$ cat src/rtl/agc_cdu_interface.sv
// AGC-side CDU interface: CLOCKH divider, moding discretes and +/- angle pulse counter.
// Optional pulse-rate checker enabled by defining CDU_PULSE_RATE_CHECK_EN.
`timescale 1ns/1ps

module agc_cdu_interface #(
    parameter int unsigned CLKH_LOW    = 38,
    parameter int unsigned CLKH_HIGH   = 212,
    parameter int unsigned CNT_W       = 15,
    parameter int unsigned SYNC_STAGES = 2
`ifdef CDU_PULSE_RATE_CHECK_EN
    ,
    parameter int unsigned MIN_GAP     = 8
`endif
) (
    input  logic             clk,
    input  logic             rst_n,
    output logic             CLOCKH,
    input  logic             cdu_plus,
    input  logic             cdu_minus,
    input  logic             ca_req,
    input  logic             zero_req,
    input  logic             eec_req,
    output logic             AGCCA,
    output logic             AGCZ,
    output logic             AGCEEC,
    output logic [CNT_W-1:0] cdu_count,
    output logic             cnt_wrap,
    output logic             rate_err
);

    localparam int unsigned DIV_MAX = (CLKH_LOW > CLKH_HIGH) ? CLKH_LOW : CLKH_HIGH;
    localparam int unsigned DIV_W   = $clog2(DIV_MAX + 1);

    typedef enum logic [0:0] {StLow, StHigh} clkh_state_e;

    clkh_state_e      r_state, w_state_next;
    logic [DIV_W-1:0] r_div, w_div_next;
    logic             r_clkh;

    always_ff @(posedge clk) begin
        if (!rst_n) begin
            r_state <= StLow;
            r_div   <= '0;
            r_clkh  <= 1'b0;
        end else begin
            r_state <= w_state_next;
            r_div   <= w_div_next;
            r_clkh  <= (w_state_next == StHigh);
        end
    end

    always_comb begin
        w_state_next = r_state;
        w_div_next   = r_div + 1'b1;
        unique case (r_state)
            StLow: begin
                if (r_div == DIV_W'(CLKH_LOW - 1)) begin
                    w_state_next = StHigh;
                    w_div_next   = '0;
                end
            end
            StHigh: begin
                if (r_div == DIV_W'(CLKH_HIGH - 1)) begin
                    w_state_next = StLow;
                    w_div_next   = '0;
                end
            end
            default: begin
                w_state_next = StLow;
                w_div_next   = '0;
            end
        endcase
    end

    logic r_agcca, r_agcz, r_agceec;

    always_ff @(posedge clk) begin
        if (!rst_n) begin
            r_agcca  <= 1'b0;
            r_agcz   <= 1'b0;
            r_agceec <= 1'b0;
        end else begin
            r_agcca  <= ca_req;
            r_agcz   <= zero_req;
            r_agceec <= eec_req;
        end
    end

    // Pulse lines are asynchronous to clk; synchronize before edge detection.
    logic [SYNC_STAGES-1:0] r_plus_sync, r_minus_sync;
    logic                   r_plus_prev, r_minus_prev;
    logic                   w_edge_p, w_edge_m;

    always_ff @(posedge clk) begin
        if (!rst_n) begin
            r_plus_sync  <= '0;
            r_minus_sync <= '0;
            r_plus_prev  <= 1'b0;
            r_minus_prev <= 1'b0;
        end else begin
            r_plus_sync  <= {r_plus_sync[SYNC_STAGES-2:0], cdu_plus};
            r_minus_sync <= {r_minus_sync[SYNC_STAGES-2:0], cdu_minus};
            r_plus_prev  <= r_plus_sync[SYNC_STAGES-1];
            r_minus_prev <= r_minus_sync[SYNC_STAGES-1];
        end
    end

    assign w_edge_p = r_plus_sync[SYNC_STAGES-1] & ~r_plus_prev;
    assign w_edge_m = r_minus_sync[SYNC_STAGES-1] & ~r_minus_prev;

    logic [CNT_W-1:0] r_cnt, w_cnt_next;
    logic             r_wrap, w_wrap_next;

    always_comb begin
        w_cnt_next  = r_cnt;
        w_wrap_next = 1'b0;
        if (r_agcz) begin
            w_cnt_next = '0;
        end else if (w_edge_p && !w_edge_m) begin
            w_cnt_next  = r_cnt + 1'b1;
            w_wrap_next = &r_cnt;
        end else if (w_edge_m && !w_edge_p) begin
            w_cnt_next  = r_cnt - 1'b1;
            w_wrap_next = ~|r_cnt;
        end
    end

    always_ff @(posedge clk) begin
        if (!rst_n) begin
            r_cnt  <= '0;
            r_wrap <= 1'b0;
        end else begin
            r_cnt  <= w_cnt_next;
            r_wrap <= w_wrap_next;
        end
    end

`ifdef CDU_PULSE_RATE_CHECK_EN
    localparam int unsigned GAP_W = $clog2(MIN_GAP + 1);

    logic [GAP_W-1:0] r_gap;
    logic             r_rate_err;
    logic             w_any_edge;

    assign w_any_edge = w_edge_p | w_edge_m;

    // Gap starts saturated so the first edge after reset is always legal.
    always_ff @(posedge clk) begin
        if (!rst_n) begin
            r_gap      <= GAP_W'(MIN_GAP);
            r_rate_err <= 1'b0;
        end else if (w_any_edge) begin
            r_gap <= GAP_W'(1);
            if (r_gap < GAP_W'(MIN_GAP)) begin
                r_rate_err <= 1'b1;
            end
        end else if (r_gap < GAP_W'(MIN_GAP)) begin
            r_gap <= r_gap + 1'b1;
        end
    end

    assign rate_err = r_rate_err;
`else
    assign rate_err = 1'b0;
`endif

    assign CLOCKH    = r_clkh;
    assign AGCCA     = r_agcca;
    assign AGCZ      = r_agcz;
    assign AGCEEC    = r_agceec;
    assign cdu_count = r_cnt;
    assign cnt_wrap  = r_wrap;

endmodule

$ cat config.mk
export PLATFORM = asap7
export DESIGN_NAME = agc_cdu_interface
export DESIGN_NICKNAME = d
export VERILOG_FILES = /design/src/rtl/agc_cdu_interface.sv
export SDC_FILE = /design/constraint.sdc
export NUM_CORES = 1
export LEC_CHECK = 0
export BUFFER_PORTS_ARGS = -buffer_cell BUFx2_ASAP7_75t_R
export CAP_MARGIN = 5
export CORE_MARGIN = 1.5
export CORE_UTILIZATION = 50
export CORNER = BC
export DETAILED_ROUTE_END_ITERATION = 12
export GPL_TIMING_DRIVEN = 0
export HOLD_SLACK_MARGIN = 3.0
export PLACE_DENSITY = 0.72
export SYNTH_ARGS = -nofsm -noshare
export SYNTH_HDL_FRONTEND = slang
export SYNTH_SLANG_ARGS = --single-unit
$ cat constraint.sdc
# times in ps, capacitances in fF
create_clock -name clk -period 300 [get_ports clk]
set_input_delay 30 -clock clk [delete_from_list [all_inputs] [get_ports clk]]
set_output_delay 30 -clock clk [all_outputs]
set_load 1 [all_outputs]
Word-level counts from Yosys, hierarchy flattened --
Cells that the tools add are included.
Word-level totals: bits in registers 34, input bits 7, logic and storage cells 41
Operators by class: add/sub/neg operators 3, equal/unequal tests 2, multiplexer cells 10, bitwise operators 6, reductions and logical operators 9
Operator list (number):
- 15-bit two-way mux | 2
- 8-bit two-way mux | 2
- 8-bit case mux with 2 select lines | 1
- 15-bit by 1-bit adder with 15-bit output, second input constant | 1
- 15-bit AND reduction | 1
- 15-bit OR reduction | 1
- 15-bit by 1-bit subtractor with 15-bit output, second input constant | 1
- 8-bit by 1-bit adder with 8-bit output, second input constant | 1
- 8-bit by 6-bit equality test with 1-bit output, second input constant | 1
- 8-bit equality test, second input constant | 1
- 1-bit two-way mux | 4
- 1-bit inverter | 4
- 1-bit zero test | 3
- 1-bit AND | 2
- 1-bit logical AND | 2
- 1-bit case mux with 2 select lines | 1
- 2-bit nonzero test | 1
- 2-bit OR reduction | 1

Longest topological paths before layout --
Gate-level depths: netlist of run 1.
word-level depth 6, depth in mapped cells 13, mapped depth without buffers 11

Worst setup path after synthesis of run 1 --
No wires, ideal clock.
kind register to register, start register r_plus_sync[1], end register r_cnt[12] (netlist: cdu_count[12]), setup time 15.1 ps, arrival 264.1 ps, setup slack 20.8 ps, cell stages (with the launch flop) 14, path buffers 2, period minus slack after synthesis 279.2 ps, cell sequence DFFHQNx1 -> INVx2 -> OA211x2 -> BUFx6f -> INVx5 -> BUFx12f -> FAx1 -> OR4x1 -> INVx1 -> NAND2x1 -> AOI21x1 -> OA211x2 -> OA211x2 -> AO211x2
Between the ends: word-level cells in the longest chain between the ends 4
Ends and longest elaborated chain:
- start, declared | RTL line 90 | logic [SYNC_STAGES-1:0] r_plus_sync, r_minus_sync;
- start signal, assigned | RTL line 101 | r_plus_sync <= {r_plus_sync[SYNC_STAGES-2:0], cdu_plus};
- 1-bit AND * | RTL line 108 | assign w_edge_p = r_plus_sync[SYNC_STAGES-1] & ~r_plus_prev;
- 1-bit zero test | RTL line 122 | end else if (w_edge_m && !w_edge_p) begin
- 1-bit logical AND | RTL line 122
- 2-bit nonzero test (no source line)
- end signal, assigned | RTL line 133 | r_cnt <= w_cnt_next;
- end, declared | RTL line 111 | logic [CNT_W-1:0] r_cnt, w_cnt_next;
Every way passes the cells marked *; elsewhere a longest branch is shown, timed or not. A chain may end at the register's enable or synchronous reset.

Worst setup path in the final report of run 1 --
Same ends and word-level chain as after synthesis.

==> results of run 1 <==
==> area by class of cell <==
cell class	count	area, um^2
buffer	13	1.20
clock buffer	5	0.365
clock inverter	3	0.248
fill	322	23.8
inverter	37	1.69
multi-input combinational	156	16.8
sequential	34	9.91
tap	56	1.63
tie	1	0.0437
timing repair buffer	36	2.70
==> state kept, by name (all words and copies together) (netlist names) <==
name          count
CLOCKH            1
r_div             8
r_plus_sync       2
AGCZ              1
cdu_count        15
AGCCA             1
r_minus_sync      2
cnt_wrap          1
AGCEEC            1
r_minus_prev      1
r_plus_prev       1
==> path summary, 6_finish.rpt <==
kind | startpoint | to | depth (start not counted)
worst max-delay path | r_plus_sync[1]$_SDFF_PN0_ | cdu_count[12]$_SDFFE_PP0P_ | 12
worst max register to register | r_plus_sync[1]$_SDFF_PN0_ | cdu_count[12]$_SDFFE_PP0P_ | 12
worst min register to register | r_plus_sync[0]$_SDFF_PN0_ | r_plus_sync[1]$_SDFF_PN0_ | 1
worst min-delay path | cdu_minus | r_minus_sync[0]$_SDFF_PN0_ | 3
==> cell usage in the layout, fill, tap and decap left out, types with 2 or more instances in the layout <==
master     n
AND4x1     9
OR3x1     12
INVx3      2
AO32x1     2
OR2x2      8
DFFHQNx1  34
BUFx3      6
BUFx4f     2
OA21x2     9
BUFx6f     2
XNOR2x1    3
AO21x1     8
XNOR2x2    8
XOR2x2     3
AND5x1     2
AO211x2    2
OR5x1      2
BUFx2     44
AND2x2    27
AOI21x1    5
NOR2x1    10
AND3x1    12
OA211x2    6
OAI21x1    4
NAND2x1    7
INVx1     35
AND2x4     2
OR4x1      7
INVx5      2
==> power breakdown <==
part / total (mW) / switching (mW) / internal [mW]
combinational: 0.133 / 0.0601 / 0.0724
clock: 0.0959 / 0.0666 / 0.0292
sequential: 0.193 / 0.0102 / 0.183
total: 0.422 / 0.137 / 0.285
==> worst register-to-register path, delay by kind of cell (launching register included) <==
family,cells,stage delay (ps)
compound gates,5,105
flops,1,45
buf+inv,4,47
fa+ha+maj,1,37
simple gates,2,50
==> layer usage <==
layer	vias to the layer above	track usage, %
M1	876	-
M2	1107	12.5
M3	91	12.2
M4	25	2.53
M5	0	1.59
M6	0	0
M7	-	0
==> per-stage QoR <==
stage	std cells	util (%)	hold WS [ps]
after floorplan	242	-	32.2
after global placement	324	57.3	33.0
after detailed placement	324	57.3	33.7
after CTS	337	59.0	10.1
after global routing	341	59.3	9.56
final	341	59.3	10.4
==> kinds of logic after synthesis <==
| family | share of synthesized area, % |
|---|---|
| compound gates | 14.5 |
| buf+inv | 10.5 |
| xor+xnor | 7.64 |
| fa+ha+maj | 0.682 |
| simple gates | 33.4 |
| other cells | 0.146 |
| flops | 33.1 |
==> timing repair <==
item / CTS / global route
hold endpoints to repair: 5 / 0
setup endpoints to repair: 0 / 2
setup buffers: 0 / 5
hold buffers: 5 / 0
==> results.md, run 1 <==
* CTS Buf Count at 5
* Syn_nets at 250
* Post-DR vias/cell at 6.16
* Post-DP HPWL at 395 um
* Syn_area_per_cell at 0.124 um^2
* # rows at 28
* Design area at 34.6 um^2
* Yosys top cell area share at 33.1%
* All-layer global routing usage at 5.93%
* Most common cell in the netlist: INVx1
* Max Cap Viol at 0
* Vias in the first global route at 2003
* M3 routed WL at 261 um
* Grt total ovfl at 0
* Status: finished clean
* Global-route wire length before repair at 864 um
* Post-synthesis sequential area ratio at 33.1%
* Htree depth at 2
* Starting density of the core at 51.3%
* WL M2 at 214 um
* Peak Freq at 3.43 GHz
* Pre-CTS WS at 0.780 ps
* IO Pins at 28
* Hold Crit Class: in -> reg
* P_leak at 23.9 nW
* CTS tree: built
* Total negative slack at 0 ps
* Slew Limit Headroom at 75.6%
* Critical path cell sequence: INVx2, OA211x2, BUFx6f, INVx5, FAx1, OR4x1, INVx1, NAND2x1, AOI21x1, OA211x2, OA211x2, AO211x2
* #FFs+latches synth at 34
* Critical path peak fanout at 11
* CP Buf/Inv Count at 4
* Final setup viols at 0
* Antenna Violating Nets Remaining at 0
* Top sig layer: M5
* CP startpoint kind: flip-flop
* Share of cells above drive strength 1 at 44.9%
* R2R setup slack at 8 ps
* 1st-pass router iterations at 3
* Ant diodes at 0
* Synth top area cells: DFFHQNx1 (33%), AND2x2 (7.9%), INVx1 (5.1%)
* PortBufs at 26
* Slowest Stage Delay on Critical Path at 45 ps
* Drt first-iter violations at 24
* Worst path slowest cell: DFFHQNx1
* Crit path DAT at 324 ps
* Measured slew at the worst slew-check pin at 78.0 ps
* FFs w/ async S/R, synth at 0%
* Wire per inst at 1.58 um
* Core area at 58.4 um^2
* Total Power at 0.422 mW
* Max IR drop VDD at 2120 uV
* Clk pin slew, worst setup/hold paths at 27 ps
* Nets at 292
* Worst clock skew at 3.75 ps
* Final Hold Fails at 0
* Pins Over Slew Limit at 0
* Top FF cell, synth: DFFHQNx1
* Clock buffer depth at 2
* RSZ-0062 raised after global routing: false
* Critical Setup Path Class: reg -> reg
* Final WS setup at 8.33 ps
* Skew-Pair Late Insertion Delay at 40 ps
* DP Area at 33.5 um^2
* Drt total wl at 540 um
* Synth area leader: DFFHQNx1
* Largest net degree at the start of global routing at 13
* WL M4 at 50 um
* Crit path time final at 292 ps
* WP data required at 332 ps
* Vias at 2099
* Yosys cell types at 39
* Post-cts sizing count at 0
* Critical path's top delay family: compound AO/OA/AOI/OAI gates
* Syn Inst Count at 242
* Syn Std Cell Area at 29.9 um^2
* RePlAce Congestion at 0.512
* Final period util at 97.2%
* CP Capture Type: flip-flop
* Layout area overhead at 15.6%
* Yosys warns at 1
* Top cell types by occurrence after synthesis: INVx1 (35), DFFHQNx1 (34), AND2x2 (27)
* CP dominant cell by count: OA211x2
* Die area at 115 um^2
* Die height at 10.7 um
* # clock sinks at 34
* Die W at 10.7 um
* Power density cells at 12200 nW/um^2
* Clock Tree Root: BUFx2
* DRC viols at 0
Note: power is estimated with default switching activity, not from simulation.
==> run 2: changes to the inputs <==
--- a/config.mk
+++ b/config.mk
@@ -14,5 +14,6 @@
 export GPL_TIMING_DRIVEN = 0
 export HOLD_SLACK_MARGIN = 3.0
-export PLACE_DENSITY = 0.72
+export PLACE_DENSITY = 0.69
+export SKIP_LAST_GASP = 1
 export SYNTH_ARGS = -nofsm -noshare
 export SYNTH_HDL_FRONTEND = slang
==> constraint.sdc (replaced) <==
# times in ps, capacitances in fF
create_clock -name clk -period 300 [get_ports clk]
set_input_delay 30 -clock clk [delete_from_list [all_inputs] [get_ports clk]]
set_output_delay 30 -clock clk [all_outputs]
set_load 10 [all_outputs]
==> run 2 against run 1 <==
Effect of this change: global-route usage about the same; register-to-register slack about the same; sequential power about the same; die area unchanged; core utilization unchanged.
==> results.md, run 2 (synthesized netlist as in run 1, its figures left out) <==
* Slowest Stage Delay on Critical Path at 46 ps
* P_leak at 24.0 nW
* Share of cells above drive strength 1 at 44.5%
* Die height at 10.7 um
* 1st-pass router iterations at 3
* Critical path cell sequence: INVx2, OA211x2, BUFx6f, INVx5, BUFx12f, FAx1, OR4x1, INVx1, NAND2x1, AOI21x1, OA211x2, OA211x2, AO211x2
* Clock Tree Root: BUFx2
* CTS tree: built
* Most frequent cells in the layout: BUFx2 (44), INVx1 (35), DFFHQNx1 (34)
* Crit path time final at 290 ps
* Vias in the first global route at 1946
* Worst clock skew at 4.34 ps
* Register share of total power at 43.2%
* Wire per inst at 1.55 um
* Slew Limit Headroom at 82.5%
* Final period util at 96.8%
* RSZ-0062 raised after global routing: false
* Peak Freq at 3.44 GHz
* Clock buffer depth at 2
* Measured slew at the worst slew-check pin at 56.0 ps
* WL M4 at 48 um
* Final WS setup at 9.71 ps
* M3 routed WL at 249 um
* Crit path DAT at 322 ps
* Post-cts sizing count at 0
* Status: finished clean
* CP dominant cell by count: OA211x2
* Starting density of the core at 51.3%
* Fin util at 59.3%
* Power density cells at 12900 nW/um^2
* Logic pwr share at 35.1%
* Core area at 58.4 um^2
* Pint at 0.286 mW
* CP startpoint kind: flip-flop
* Max Cap Viol at 0
* Ant diodes at 0
* PortBufs at 26
* Pins Over Slew Limit at 0
* RePlAce Congestion at 0.523
* Antenna Violating Nets Remaining at 0
* Drt total wl at 526 um
* WP data required at 331 ps
* Grt total ovfl at 0
* All-layer global routing usage at 5.97%
* WHS at 10.1 ps
* Post-DR vias/cell at 6.20
* CTS Buf Count at 5
* Switch share at 36.1%
* Layout area overhead at 15.6%
* Drt first-iter violations at 35
* Vias at 2101
* Hold Crit Class: in -> reg
* Max reg flops at 15
* Max IR drop VDD at 2240 uV
* Worst path slowest cell: DFFHQNx1
* Htree depth at 2
* Total negative slack at 0 ps
* # clock sinks at 34
* Post-DP HPWL at 394 um
* Largest net degree at the start of global routing at 13
* # rows at 28
* Die area at 115 um^2
* P_sw at 0.162 mW
* IO Pins at 28
* Clk pin slew, worst setup/hold paths at 28 ps
* Clk pwr share at 21.8%
* DRC viols at 0
* Die W at 10.7 um
* Skew-Pair Late Insertion Delay at 40 ps
* Nets at 290
* Final setup viols at 0
* Final Hold Fails at 0
* CP Capture Type: flip-flop
* Global-route wire length before repair at 868 um
* Critical path peak fanout at 10
* Pre-CTS WS at 1.91 ps
* Critical Setup Path Class: reg -> reg
* WL M2 at 213 um
* Commonest non-fill, non-tap cell in the layout: BUFx2
-- run 2: changes by cell type in the layout (fill, tap and decap cells not counted) --
cell	before	now
BUFx12f	0	1
BUFx3	6	3
-- run 2: cell type report --
cell class              instances  area, um^2
flip-flops and latches         34        9.91
repair buffers                 33        2.43
plain buffers                  14        1.46
clock inverters                 3       0.248
fillers                       336        23.8
inverters                      37        1.69
well taps                      56        1.63
clock buffers                   5       0.365
tie cells                       1      0.0437
multi-input cells             156        16.8
-- run 2: per-layer routing --
metal / vias up / global-route usage (%) / part of all wire [%]
M7: - / 0 / 0
M6: 0 / 0 / 0
M5: 0 / 1.92 / 2.9
M4: 18 / 2.60 / 9.1
M3: 117 / 11.8 / 47
M2: 1096 / 12.8 / 40
M1: 870 / - / -
-- run 2: per-stage QoR --
stage               cell area, um^2  cells  total power [mW]
CTS                            34.5    337             0.447
finish                         34.6    339             0.448
floorplan                      29.9    242             0.335
global placement               33.5    324             0.353
detailed placement             33.5    324             0.354
global route                   34.6    339             0.463
-- run 2: power by group through the flow --
| stage | clock (mW) | combinational, mW | sequential [mW] |
|---|---|---|---|
| 2_1_floorplan | 0 | 0.136 | 0.199 |
| 6_report | 0.0974 | 0.157 | 0.193 |
| 4_1_cts | 0.0986 | 0.155 | 0.193 |
| 5_1_grt | 0.105 | 0.163 | 0.194 |
| 3_3_place_gp | 0 | 0.153 | 0.200 |
| 3_5_place_dp | 0 | 0.154 | 0.200 |
-- run 2: worst max-delay path, delay by kind of cell, from the launching register on --
kind,cells,cell delay [ps]
AO/OA/AOI/OAI,5,104
buffers and inverters,5,57
flip-flops,1,46
AND/OR/NAND/NOR,2,44
adder cells (fa/ha/maj),1,24
-- run 2: timing repair --
action | in CTS | in global routing
hold buffers | 5 | 0
setup buffers | 0 | 2
endpoints found under the setup margin | 0 | 1
endpoints found under the hold margin | 5 | 0
-- run 2: final timing paths --
| kind | to | slack, ps | cells after the start | startpoint |
|---|---|---|---|---|
| max | cdu_count[12]$_SDFFE_PP0P_ | 10 | 13 | r_plus_sync[1]$_SDFF_PN0_ |
| min | r_plus_sync[0]$_SDFF_PN0_ | 10 | 3 | cdu_plus |
| max reg2reg | cdu_count[12]$_SDFFE_PP0P_ | 10 | 13 | r_plus_sync[1]$_SDFF_PN0_ |
| min reg2reg | r_plus_sync[1]$_SDFF_PN0_ | 34 | 1 | r_plus_sync[0]$_SDFF_PN0_ |
==> run 3: changes to the inputs <==
- CORE_ASPECT_RATIO: unset -> 0.7
==> run 3 against run 2 <==
Effect of this change: largest cell class unchanged; final area increased by 0.97%; global-route usage decreased by 0.18 points; sequential share of layout area decreased by 0.27 points; hold slack improved by 2.0 ps; critical path type unchanged; first-iteration DRC count decreased by 17%; worst setup slack improved by 1.6 ps; die area increased by 0.64%; count of clock-buffer cells in the layout increased by 3; register-to-register slack improved by 2 ps; via count increased by 1.3%; maximum frequency increased by 0.54%; final cell count decreased by 2.7%.
==> results.md, run 3 (synthesized netlist as in run 1, its figures left out) <==
* Vias in the first global route at 1950
* Post-cts sizing count at 0
* Largest net degree at the start of global routing at 12
* 1st-pass router iterations at 2
* Share of cells above drive strength 1 at 44.7%
* Die height at 9.48 um
* Crit path DAT at 320 ps
* Clock Tree Root: BUFx2
* Max IR drop VDD at 6430 uV
* Measured slew at the worst slew-check pin at 54.3 ps
* Wire per inst at 1.66 um
* Nets at 291
* PortBufs at 26
* Final period util at 96.2%
* Slew Limit Headroom at 83.0%
* P_leak at 24.7 nW
* Status: finished clean
* # clock sinks at 34
* Critical path peak fanout at 10
* CP Capture Type: flip-flop
* Final Hold Fails at 0
* RePlAce Congestion at 0.550
* # rows at 23
* Power density cells at 14600 nW/um^2
* Commonest non-fill, non-tap cell in the layout: BUFx2
* Final WS setup at 11.3 ps
* CTS tree: built
* WL M2 at 239 um
* FF/Latch Area at 9.91 um^2
* Area occupied by multi-input gates at 16.8 um^2
* Pre-CTS WS at 3.09 ps
* Post-DP HPWL at 409 um
* Clk pin slew, worst setup/hold paths at 25 ps
* RSZ-0062 raised after global routing: false
* Die W at 12.3 um
* Starting density of the core at 52.2%
* Clock buffer depth at 2
* Critical Setup Path Class: reg -> reg
* Drt total wl at 548 um
* Vias at 2129
* Antenna Violating Nets Remaining at 0
* IO Pins at 28
* Crit path time final at 289 ps
* Final setup viols at 0
* Peak Freq at 3.46 GHz
* Fillers at 328
* Die area at 116 um^2
* Skew-Pair Late Insertion Delay at 38 ps
* Worst clock skew at 3.27 ps
* Global-route wire length before repair at 868 um
* Htree depth at 2
* WL M4 at 59 um
* WP data required at 331 ps
* Post-DR vias/cell at 6.45
* Max Cap Viol at 0
* Pins Over Slew Limit at 0
* M3 routed WL at 233 um
* CP startpoint kind: flip-flop
* Max reg flops at 15
* All-layer global routing usage at 5.79%
* Grt total ovfl at 0
* Ant diodes at 0
* Hold Crit Class: in -> reg
* Core area at 57.3 um^2
* DRC viols at 0
* Most frequent cells in the layout: BUFx2 (44), INVx1 (35), DFFHQNx1 (34)
* Drt first-iter violations at 29
* Total negative slack at 0 ps
* Layout area overhead at 16.7%
* CTS Buf Count at 5
-- run 3: cell types whose count changed in the layout (fill, tap and decap cells not counted), sizes merged --
cell	delta
BUF	+4
INV	-3
-- run 3: worst max-delay path: stages (launching register included) --
cell and delay, ps:
DFFHQNx1 44, INVx2 6, OA211x2 26, BUFx6f 16, INVx5 7, BUFx12f 14
FAx1 24, OR4x1 36, INVx1 13, NAND2x1 9, AOI21x1 17, OA211x2 27
OA211x2 20, AO211x2 16
-- run 3: metal layers --
layer / vias to the layer above / part of all wire (%) / track usage (%)
M6: 0 / 0 / 0
M1: 875 / - / -
M4: 17 / 11 / 2.37
M2: 1123 / 44 / 14.4
M3: 114 / 43 / 10.1
M5: 0 / 2.7 / 1.35
M7: - / 0 / 0
-- run 3: repair_timing --
action	4_1_cts	5_1_grt
setup buffers	0	3
endpoints found under the hold margin	5	0
hold buffers	5	0
setup endpoints to repair	0	1
-- run 3: through the flow --
| step | utilization (%) | hold slack [ps] | instance area, um^2 | power (mW) | cells |
|---|---|---|---|---|---|
| floorplan | - | 32.2 | 29.9 | 0.335 | 242 |
| global placement | 57.9 | 32.8 | 33.2 | 0.353 | 314 |
| detailed placement | 57.9 | 33.3 | 33.2 | 0.354 | 314 |
| CTS | 60.5 | 11.5 | 34.7 | 0.511 | 327 |
| global route | 61.0 | 11.0 | 35.0 | 0.524 | 330 |
| finish | 61.0 | 12.1 | 35.0 | 0.511 | 330 |
-- run 3: path summary, 6_finish.rpt --
kind                             start                         end  slack (ps)  cells after the start
min reg2reg  r_plus_sync[0]$_SDFF_PN0_   r_plus_sync[1]$_SDFF_PN0_          34                      1
max          r_plus_sync[1]$_SDFF_PN0_  cdu_count[12]$_SDFFE_PP0P_          11                     13
max reg2reg  r_plus_sync[1]$_SDFF_PN0_  cdu_count[12]$_SDFFE_PP0P_          11                     13
min                             ca_req            AGCCA$_SDFF_PN0_          12                      3
-- run 3: cell type report --
| type | instances | share of cell area (%) |
|---|---|---|
| Buffer | 14 | 4.17 |
| Clock buffer | 8 | 3.29 |
| Inverter | 37 | 4.84 |
| Multi-Input combinational cell | 156 | 48.2 |
| Sequential cell | 34 | 28.4 |
| Tap cell | 46 | 3.84 |
| Tie cell | 1 | 0.125 |
| Timing Repair Buffer | 34 | 7.21 |
-- run 3: report_power, final --
| group | leakage, nW | total, mW | internal, mW | switching, mW |
|---|---|---|---|---|
| registers | 5.55 | 0.193 | 0.183 | 0.0103 |
| clock network | 0.989 | 0.159 | 0.0971 | 0.0622 |
| logic | 18.2 | 0.158 | 0.0742 | 0.0839 |
| total | 24.7 | 0.511 | 0.354 | 0.156 |
